File: src/rtl/cajero_pkg.sv
// cajero_pkg: shared types for the parametrised ATM controller.
// State encoding and transaction-type constants.
package cajero_pkg;

   typedef enum logic [2:0] {
      ESPERA_TARJETA = 3'd0,
      LEER_PIN       = 3'd1,
      VERIFICAR_PIN  = 3'd2,
      ESPERA_MONTO   = 3'd3,
      TRANSACCION    = 3'd4,
      BLOQUEADO      = 3'd5
   } estado_t;

   localparam logic TIPO_DEPOSITO = 1'b0;
   localparam logic TIPO_RETIRO   = 1'b1;

endpackage

File: src/rtl/cajero_param_if.sv
// cajero_param_if: front-end / dispenser bundle of the ATM controller.
// The controller itself uses the slave view.
interface cajero_param_if #(
   parameter int N_DIGITOS     = 4,
   parameter int ANCHO_MONTO   = 32,
   parameter int ANCHO_BALANCE = 64
);

   logic                       TARGETA_RECIBIDA;
   logic [4*N_DIGITOS-1:0]     PIN;
   logic [3:0]                 DIGITO;
   logic                       DIGITO_STB;
   logic                       TIPO_TRANS;
   logic [ANCHO_MONTO-1:0]     MONTO;
   logic                       MONTO_STB;
   logic                       BALANCE_ACTUALIZADO;
   logic                       ENTREGAR_DINERO;
   logic                       PIN_INCORRECTO;
   logic                       FONDOS_INSUFICIENTES;
   logic                       LIMITE_EXCEDIDO;
   logic                       ADVERTENCIA;
   logic                       BLOQUEO;
   logic [ANCHO_BALANCE-1:0]   BALANCE;

   modport master (
      output TARGETA_RECIBIDA, PIN, DIGITO, DIGITO_STB,
      output TIPO_TRANS, MONTO, MONTO_STB,
      input  BALANCE_ACTUALIZADO, ENTREGAR_DINERO,
      input  PIN_INCORRECTO, FONDOS_INSUFICIENTES,
      input  LIMITE_EXCEDIDO, ADVERTENCIA, BLOQUEO, BALANCE
   );

   modport slave (
      input  TARGETA_RECIBIDA, PIN, DIGITO, DIGITO_STB,
      input  TIPO_TRANS, MONTO, MONTO_STB,
      output BALANCE_ACTUALIZADO, ENTREGAR_DINERO,
      output PIN_INCORRECTO, FONDOS_INSUFICIENTES,
      output LIMITE_EXCEDIDO, ADVERTENCIA, BLOQUEO, BALANCE
   );

endinterface

File: src/rtl/cajero_param_detector_flanco.sv
// detector_flanco: registered rising-edge detector for keypad strobes.
// History resets high so a strobe already held through reset is no edge.
module detector_flanco (
   input  logic clock,
   input  logic reset,
   input  logic entrada,
   output logic flanco
);

   logic previo;

   always_ff @(posedge clock or posedge reset) begin
      if (reset) begin
         previo <= 1'b1;
         flanco <= 1'b0;
      end else begin
         previo <= entrada;
         flanco <= entrada & ~previo;
      end
   end

endmodule

File: src/rtl/cajero_param.sv
// cajero_param: ATM transaction controller with PIN check, attempt
// lock-out, saturating deposits and optional per-session withdrawal cap.
module cajero_param
   import cajero_pkg::*;
#(
   parameter int N_DIGITOS     = 4,
   parameter int MAX_INTENTOS  = 3,
   parameter int ANCHO_MONTO   = 32,
   parameter int ANCHO_BALANCE = 64,
   parameter logic [ANCHO_BALANCE-1:0] BALANCE_INICIAL =
      ANCHO_BALANCE'(10000),
   parameter logic [ANCHO_BALANCE:0] LIMITE_RETIRO = '0
) (
   input  logic           clock,
   input  logic           reset,
   cajero_param_if.slave  bus
);

   localparam int AP = 4 * N_DIGITOS;
   localparam int AC = $clog2(N_DIGITOS + 1);
   localparam int AI = $clog2(MAX_INTENTOS + 1);
   localparam int AB = ANCHO_BALANCE;

   estado_t                estado, estado_d;
   logic [AP-1:0]          pin_ref, pin_ref_d;
   logic [AP-1:0]          pin_in, pin_in_d;
   logic [AC-1:0]          cnt, cnt_d;
   logic [AI-1:0]          intentos, intentos_d;
   logic [AI-1:0]          intentos_inc;
   logic                   adv, adv_d;
   logic                   bloq, bloq_d;
   logic [ANCHO_MONTO-1:0] monto_q, monto_d;
   logic                   tipo_q, tipo_d;
   logic [AB-1:0]          balance, balance_d;
   logic [AB:0]            sesion, sesion_d;
   logic                   upd, upd_d;
   logic                   ent, ent_d;
   logic                   inc, inc_d;
   logic                   ins, ins_d;
   logic                   lim, lim_d;

   logic                   dig_flanco;
   logic                   monto_flanco;
   logic [AB:0]            monto_ext;
   logic [AB:0]            suma_dep;
   logic [AB+1:0]          suma_ses;

   detector_flanco u_flanco_dig (
      .clock   (clock),
      .reset   (reset),
      .entrada (bus.DIGITO_STB),
      .flanco  (dig_flanco)
   );

   detector_flanco u_flanco_monto (
      .clock   (clock),
      .reset   (reset),
      .entrada (bus.MONTO_STB),
      .flanco  (monto_flanco)
   );

   // Widened so neither the deposit nor the cap check can wrap.
   assign monto_ext    = (AB+1)'(monto_q);
   assign suma_dep     = {1'b0, balance} + monto_ext;
   assign suma_ses     = {1'b0, sesion} + (AB+2)'(monto_q);
   assign intentos_inc = intentos + 1'b1;

   always_ff @(posedge clock or posedge reset) begin
      if (reset) begin
         estado   <= ESPERA_TARJETA;
         pin_ref  <= '0;
         pin_in   <= '0;
         cnt      <= '0;
         intentos <= '0;
         adv      <= 1'b0;
         bloq     <= 1'b0;
         monto_q  <= '0;
         tipo_q   <= TIPO_DEPOSITO;
         balance  <= BALANCE_INICIAL;
         sesion   <= '0;
         upd      <= 1'b0;
         ent      <= 1'b0;
         inc      <= 1'b0;
         ins      <= 1'b0;
         lim      <= 1'b0;
      end else begin
         estado   <= estado_d;
         pin_ref  <= pin_ref_d;
         pin_in   <= pin_in_d;
         cnt      <= cnt_d;
         intentos <= intentos_d;
         adv      <= adv_d;
         bloq     <= bloq_d;
         monto_q  <= monto_d;
         tipo_q   <= tipo_d;
         balance  <= balance_d;
         sesion   <= sesion_d;
         upd      <= upd_d;
         ent      <= ent_d;
         inc      <= inc_d;
         ins      <= ins_d;
         lim      <= lim_d;
      end
   end

   always_comb begin
      estado_d   = estado;
      pin_ref_d  = pin_ref;
      pin_in_d   = pin_in;
      cnt_d      = cnt;
      intentos_d = intentos;
      adv_d      = adv;
      bloq_d     = bloq;
      monto_d    = monto_q;
      tipo_d     = tipo_q;
      balance_d  = balance;
      sesion_d   = sesion;
      upd_d      = 1'b0;
      ent_d      = 1'b0;
      inc_d      = 1'b0;
      ins_d      = 1'b0;
      lim_d      = 1'b0;

      // Card removal pre-empts every state but lock-out.
      if (estado != BLOQUEADO && !bus.TARGETA_RECIBIDA) begin
         estado_d = ESPERA_TARJETA;
      end else begin
         unique case (estado)
            ESPERA_TARJETA: begin
               pin_ref_d = bus.PIN;
               pin_in_d  = '0;
               cnt_d     = '0;
               sesion_d  = '0;
               estado_d  = LEER_PIN;
            end
            LEER_PIN: begin
               if (dig_flanco) begin
                  pin_in_d = AP'({pin_in, bus.DIGITO});
                  cnt_d    = cnt + 1'b1;
                  if (cnt == AC'(N_DIGITOS - 1))
                     estado_d = VERIFICAR_PIN;
               end
            end
            VERIFICAR_PIN: begin
               pin_in_d = '0;
               cnt_d    = '0;
               if (pin_in == pin_ref) begin
                  intentos_d = '0;
                  adv_d      = 1'b0;
                  estado_d   = ESPERA_MONTO;
               end else begin
                  intentos_d = intentos_inc;
                  inc_d      = 1'b1;
                  if (intentos_inc == AI'(MAX_INTENTOS)) begin
                     bloq_d   = 1'b1;
                     estado_d = BLOQUEADO;
                  end else begin
                     if (intentos_inc == AI'(MAX_INTENTOS - 1))
                        adv_d = 1'b1;
                     estado_d = LEER_PIN;
                  end
               end
            end
            ESPERA_MONTO: begin
               if (monto_flanco) begin
                  monto_d  = bus.MONTO;
                  tipo_d   = bus.TIPO_TRANS;
                  estado_d = TRANSACCION;
               end
            end
            TRANSACCION: begin
               estado_d = ESPERA_MONTO;
               unique case (tipo_q)
                  TIPO_DEPOSITO: begin
                     upd_d = 1'b1;
                     if (suma_dep[AB])
                        balance_d = '1;
                     else
                        balance_d = suma_dep[AB-1:0];
                  end
                  TIPO_RETIRO: begin
                     if (monto_ext > {1'b0, balance}) begin
                        ins_d = 1'b1;
                     end else if (LIMITE_RETIRO != '0 &&
                                  suma_ses > {1'b0, LIMITE_RETIRO}) begin
                        lim_d = 1'b1;
                     end else begin
                        balance_d = balance - monto_ext[AB-1:0];
                        sesion_d  = suma_ses[AB+1] ? '1 : suma_ses[AB:0];
                        ent_d     = 1'b1;
                        upd_d     = 1'b1;
                     end
                  end
                  default: ;
               endcase
            end
            BLOQUEADO: begin
               estado_d = BLOQUEADO;
            end
            default: begin
               estado_d = ESPERA_TARJETA;
            end
         endcase
      end
   end

   assign bus.BALANCE_ACTUALIZADO  = upd;
   assign bus.ENTREGAR_DINERO      = ent;
   assign bus.PIN_INCORRECTO       = inc;
   assign bus.FONDOS_INSUFICIENTES = ins;
   assign bus.LIMITE_EXCEDIDO      = lim;
   assign bus.ADVERTENCIA          = adv;
   assign bus.BLOQUEO              = bloq;
   assign bus.BALANCE              = balance;

endmodule

File: src/flat_wrapper.sv
// flat-port wrapper written by rule: the top's interface ports become plain ports
module cajero_param_flat import cajero_pkg::*;
#(
   parameter int N_DIGITOS     = 4,
   parameter int MAX_INTENTOS  = 3,
   parameter int ANCHO_MONTO   = 32,
   parameter int ANCHO_BALANCE = 64,
   parameter logic [ANCHO_BALANCE-1:0] BALANCE_INICIAL =
      ANCHO_BALANCE'(10000),
   parameter logic [ANCHO_BALANCE:0] LIMITE_RETIRO = '0
)
  (clock, reset, bus_TARGETA_RECIBIDA, bus_PIN, bus_DIGITO, bus_DIGITO_STB, bus_TIPO_TRANS, bus_MONTO, bus_MONTO_STB, bus_BALANCE_ACTUALIZADO, bus_ENTREGAR_DINERO, bus_PIN_INCORRECTO, bus_FONDOS_INSUFICIENTES, bus_LIMITE_EXCEDIDO, bus_ADVERTENCIA, bus_BLOQUEO, bus_BALANCE);
  cajero_param_if #(.N_DIGITOS(N_DIGITOS), .ANCHO_MONTO(ANCHO_MONTO), .ANCHO_BALANCE(ANCHO_BALANCE)) bus_i ();
  input  logic clock;
  input  logic reset;
  input wire logic [$bits(bus_i.TARGETA_RECIBIDA)-1:0] bus_TARGETA_RECIBIDA;
  input wire logic [$bits(bus_i.PIN)-1:0] bus_PIN;
  input wire logic [$bits(bus_i.DIGITO)-1:0] bus_DIGITO;
  input wire logic [$bits(bus_i.DIGITO_STB)-1:0] bus_DIGITO_STB;
  input wire logic [$bits(bus_i.TIPO_TRANS)-1:0] bus_TIPO_TRANS;
  input wire logic [$bits(bus_i.MONTO)-1:0] bus_MONTO;
  input wire logic [$bits(bus_i.MONTO_STB)-1:0] bus_MONTO_STB;
  output wire logic [$bits(bus_i.BALANCE_ACTUALIZADO)-1:0] bus_BALANCE_ACTUALIZADO;
  output wire logic [$bits(bus_i.ENTREGAR_DINERO)-1:0] bus_ENTREGAR_DINERO;
  output wire logic [$bits(bus_i.PIN_INCORRECTO)-1:0] bus_PIN_INCORRECTO;
  output wire logic [$bits(bus_i.FONDOS_INSUFICIENTES)-1:0] bus_FONDOS_INSUFICIENTES;
  output wire logic [$bits(bus_i.LIMITE_EXCEDIDO)-1:0] bus_LIMITE_EXCEDIDO;
  output wire logic [$bits(bus_i.ADVERTENCIA)-1:0] bus_ADVERTENCIA;
  output wire logic [$bits(bus_i.BLOQUEO)-1:0] bus_BLOQUEO;
  output wire logic [$bits(bus_i.BALANCE)-1:0] bus_BALANCE;
  assign bus_i.TARGETA_RECIBIDA = bus_TARGETA_RECIBIDA;
  assign bus_i.PIN = bus_PIN;
  assign bus_i.DIGITO = bus_DIGITO;
  assign bus_i.DIGITO_STB = bus_DIGITO_STB;
  assign bus_i.TIPO_TRANS = bus_TIPO_TRANS;
  assign bus_i.MONTO = bus_MONTO;
  assign bus_i.MONTO_STB = bus_MONTO_STB;
  assign bus_BALANCE_ACTUALIZADO = bus_i.BALANCE_ACTUALIZADO;
  assign bus_ENTREGAR_DINERO = bus_i.ENTREGAR_DINERO;
  assign bus_PIN_INCORRECTO = bus_i.PIN_INCORRECTO;
  assign bus_FONDOS_INSUFICIENTES = bus_i.FONDOS_INSUFICIENTES;
  assign bus_LIMITE_EXCEDIDO = bus_i.LIMITE_EXCEDIDO;
  assign bus_ADVERTENCIA = bus_i.ADVERTENCIA;
  assign bus_BLOQUEO = bus_i.BLOQUEO;
  assign bus_BALANCE = bus_i.BALANCE;
  cajero_param #(.N_DIGITOS(N_DIGITOS), .MAX_INTENTOS(MAX_INTENTOS), .ANCHO_MONTO(ANCHO_MONTO), .ANCHO_BALANCE(ANCHO_BALANCE), .BALANCE_INICIAL(BALANCE_INICIAL), .LIMITE_RETIRO(LIMITE_RETIRO)) u_core (.clock(clock), .reset(reset), .bus(bus_i));
endmodule
File: config.mk
export PLATFORM = asap7
export DESIGN_NAME = cajero_param_flat
export DESIGN_NICKNAME = d
export VERILOG_FILES = /design/src/rtl/cajero_pkg.sv /design/src/rtl/cajero_param_if.sv /design/src/rtl/cajero_param_detector_flanco.sv /design/src/rtl/cajero_param.sv /design/src/flat_wrapper.sv
export SDC_FILE = /design/constraint.sdc
export NUM_CORES = 1
export LEC_CHECK = 0
export ABC_AREA = 1
export BUFFER_PORTS_ARGS = -buffer_cell BUFx2_ASAP7_75t_R
export CORE_ASPECT_RATIO = 1.25
export CORE_MARGIN = 1.2
export CORE_UTILIZATION = 65
export CORNER = WC
export DETAILED_ROUTE_END_ITERATION = 12
export GPL_TIMING_DRIVEN = 1
export HOLD_SLACK_MARGIN = 6.0
export PLACE_DENSITY = 0.87
export SYNTH_ARGS = -nofsm -noshare
export SYNTH_HDL_FRONTEND = slang
export SYNTH_SLANG_ARGS = --single-unit
File: constraint.sdc
# times in ps, capacitances in fF
create_clock -name clock -period 1900 [get_ports clock]
set_input_delay 380 -clock clock [delete_from_list [all_inputs] [get_ports clock]]
set_output_delay 380 -clock clock [all_outputs]
set_load 0.5 [all_outputs]
==> results.yml <==
outcome:
  status: "finished, final reports clean"
detailed_routing:
  routedWlPerCell_um: 2.410
  drtAntennaViolNets: 0
  drt_iter0_markers: 395
  drc: 0
  vias: 20462
  drt-total-wl_mm: 6.452
  drtPass1Iterations: 4
  vias_per_cell: 7.644
worst_setup_path:
  crit_top_cell: "AOI21x1"
  r2r_end: "u_core.bus.BALANCE[19]"
  endpoint_kind: "flip-flop"
  crit_path_max_incr_delay_ps: 133
  reg2reg_from: "u_core.monto_q[22]"
  crit_path_cell_trace: "XNOR2x1 -> INVx2 -> NOR2x1 -> NAND2x1 -> NOR2x2 -> NAND2x1 -> INVx1 -> OAI21x1 -> AOI21x1 -> NOR3x1 -> AOI21x1 -> BUFx5 -> NOR2x1 -> AOI21x1"
  worstPathMaxFanout: 55
  start_kind: "flip-flop"
  crit_required_ps: 1987
  path_class: "reg2reg"
  ff2ff_setup_slack_ps: 1065
  crit_arrival_ps: 922
  crit_slowest_cell: "DFFASRHQNx1"
  reg2reg_depth: 14
synth:
  yosysTopAreaCell: "DFFASRHQNx1"
  ys_warn_count: 1
  syn_area_um2: 253.4
  synth-seq-cells: 147
  syn_avg_cell_area_um2: 0.1109
  synth_ff_type: "DFFASRHQNx1"
  synth_cells: 2285
  synth_top_area_frac: 0.2199
  yosysUniqueCellTypes: 40
  synth_seq_area_share: 0.2199
  synth.area.top_cells: "DFFASRHQNx1, NOR2x1, AOI21x1"
  postSynth.asyncResetShare: 1.000
floorplan:
  die_w_um: 20.06
  num_rows: 81
  pin_count: 129
  core_um2: 385.0
  start_util: 0.6581
  fp.dieH_um: 24.47
  die_area_um2: 490.9
clock_tree:
  cts.path.max_buffers: 2
  cts_max_level: 4
  cts_setup_buffers: 0
  clock_sinks: 147
  ctsResizeCount: 0
  clk_pin_slew_ps: 21
  numCtsBuffers: 17
  clockRootBuffer: "BUFx8"
  hold_buffers: 0
  cts_tree: "done"
  clkLatencyLatePin_ps: 130
placed_design:
  port_buffers: 127
  gp_congestion: 0.6768
  placed_cells_incl_taps: 2645
  dp_hpwl_mm: 5.318
  pre_cts_ws_ps: 1071
layout:
  stdcell_count: 2677
  n_antenna_cell: 0
  nFillCells: 2041
  area_growth_pct: 8.505
  drive_above_1_share: 0.2064
  fin_nets: 2562
sta:
  tightest_slew_ps: 283.3
  finalSetupViolations: 0
  min_period_ps: 834.7
  slew_headroom: 0.1147
  tns_ps: 0
  finalHoldViolations: 0
  fin_skew_ps: 22.96
  fmax_mhz: 1198
  finalCritPeriodShare: 0.4393
  grt_setup_unrepaired: "false"
  worst_slack_ps: 1065
  maxSlewViolCount: 0
hold_path:
  min_to: "u_core.u_flanco_monto.flanco"
  whs_path_depth: 1
  hold_class: "reg2reg"
  hold_start: "u_core.u_flanco_monto.previo"
power:
  power_density_nw_per_um2: 3462
  p_leak_nw: 2789
  max-vdd-ir-drop_mv: 1.443
grt:
  grt_pass1_wl_mm: 9.818
  grt_overflow: 0
  grtUsagem4: 0.04457
  grt_max_degree: 72
  grt.total_usage: 0.1585
  grt_pass1_vias: 18447
  grt_busiest_layer: "M3"
  use_m2: 0.3225
  grt_use_m3: 0.3536
job:
  maxCapViolations: 0
[layout by cell type (no fill, tap or decap), types with 5 or more instances in the layout]
cell	netlist	routed
OAI21x1	214	214
NOR3x1	14	14
AND4x1	32	32
BUFx2	63	136
NOR2x1	329	329
BUFx16f	0	16
NAND2x1	275	275
MAJx2	18	18
DFFASRHQNx1	147	147
AO21x1	84	84
AOI21x1	246	246
XNOR2x2	41	41
AND2x2	116	116
OR3x1	19	19
AND3x1	73	73
INVx1	366	364
XOR2x2	52	52
OA21x2	65	65
NAND3x1	20	20
INVx4	1	5
OR2x2	13	13
OR4x1	5	5
AO22x1	18	18
TIEHIx1	1	147
NAND2x2	10	10
INVx2	21	21
[synthesized netlist by cell type, types with 21 or more instances]
master,instances
NAND2x1,275
INVx2,21
OAI21x1,214
DFFASRHQNx1,147
XOR2x2,52
AO21x1,84
AOI21x1,246
OA21x2,65
NOR2x1,329
AND3x1,73
AND4x1,32
INVx1,366
AND2x2,116
XNOR2x2,41
BUFx2,63
[final cells by class]
cell class                      count  area [um^2]  area share
Clock buffer                       20        5.759     0.02095
Clock inverter                     12        2.012    0.007319
Inverter                          391        17.63     0.06412
Multi-Input combinational cell   1657        172.2      0.6263
Sequential cell                   147        55.72      0.2027
Tap cell                          162        4.724     0.01718
Tie cell                          148        6.474     0.02355
Timing Repair Buffer              140        10.42     0.03792
[worst max-delay path: cells and delay by family, from the launching register on]
kind	cells	cell delay, ps
simple gates	6	246
buf+inv	3	166
compound gates	4	120
flops	1	133
xor+xnor	1	61
[sequential cells by signal, indices dropped and copies added, names as in the netlist, 2 cells and up]
name                count
u_core.bus.BALANCE     64
u_core.cnt              3
u_core.estado           3
u_core.intentos         2
u_core.monto_q         32
u_core.pin_in          16
u_core.pin_ref         16
[kinds of logic after synthesis]
kind of cell	count (synthesis)	share of synthesized area
AND/OR/NAND/NOR	911	0.3298
other	2	0.0003453
buffers and inverters	479	0.1002
XOR/XNOR	94	0.05956
AO/OA/AOI/OAI	632	0.2793
flip-flops	147	0.2199
adder cells (fa/ha/maj)	20	0.01093
[per-stage QoR]
| stage | area (um^2) | hold slack (ps) | power [mW] | util |
|---|---|---|---|---|
| 2_1_floorplan | 259.8 | 90.53 | 0.7543 | - |
| 3_3_place_gp | 267.1 | 91.36 | 0.8364 | 0.6939 |
| 3_5_place_dp | 267.1 | 91.95 | 0.8470 | 0.6939 |
| 4_1_cts | 274.9 | 83.34 | 0.9415 | 0.7141 |
| 5_1_grt | 274.9 | 87.76 | 0.9815 | 0.7141 |
| 6_report | 274.9 | 81.10 | 0.9518 | 0.7141 |
[worst max-delay path by stage]
stage	cells past startpoint	slack [ps]	from	end
after CTS	16	1090	u_core.monto_q[30]	u_core.bus.BALANCE[56]
after global routing	15	1050	u_core.monto_q[22]	u_core.bus.BALANCE[56]
after global placement	8	1075	bus_TARGETA_RECIBIDA	u_core.bus.BALANCE[34]
after detailed placement	8	1071	bus_TARGETA_RECIBIDA	u_core.bus.BALANCE[34]
after floorplan	1	610	reset	u_core.bus.BALANCE[10]
final	14	1065	u_core.monto_q[22]	u_core.bus.BALANCE[19]
[routing by layer]
metal,up-vias,routed length (um)
M7,-,0
M6,0,1
M5,4,290
M4,222,809
M3,1680,3381
M2,11015,1969
M1,7541,-
[power breakdown]
part	internal, mW	total [mW]	leakage [nW]	switching (mW)
Clock	0.0547	0.0920	149	0.0371
Sequential	0.114	0.167	373	0.0533
Combinational	0.270	0.692	2270	0.420
Total	0.439	0.952	2790	0.510
No activity file was read; power rests on OpenSTA's default activity.
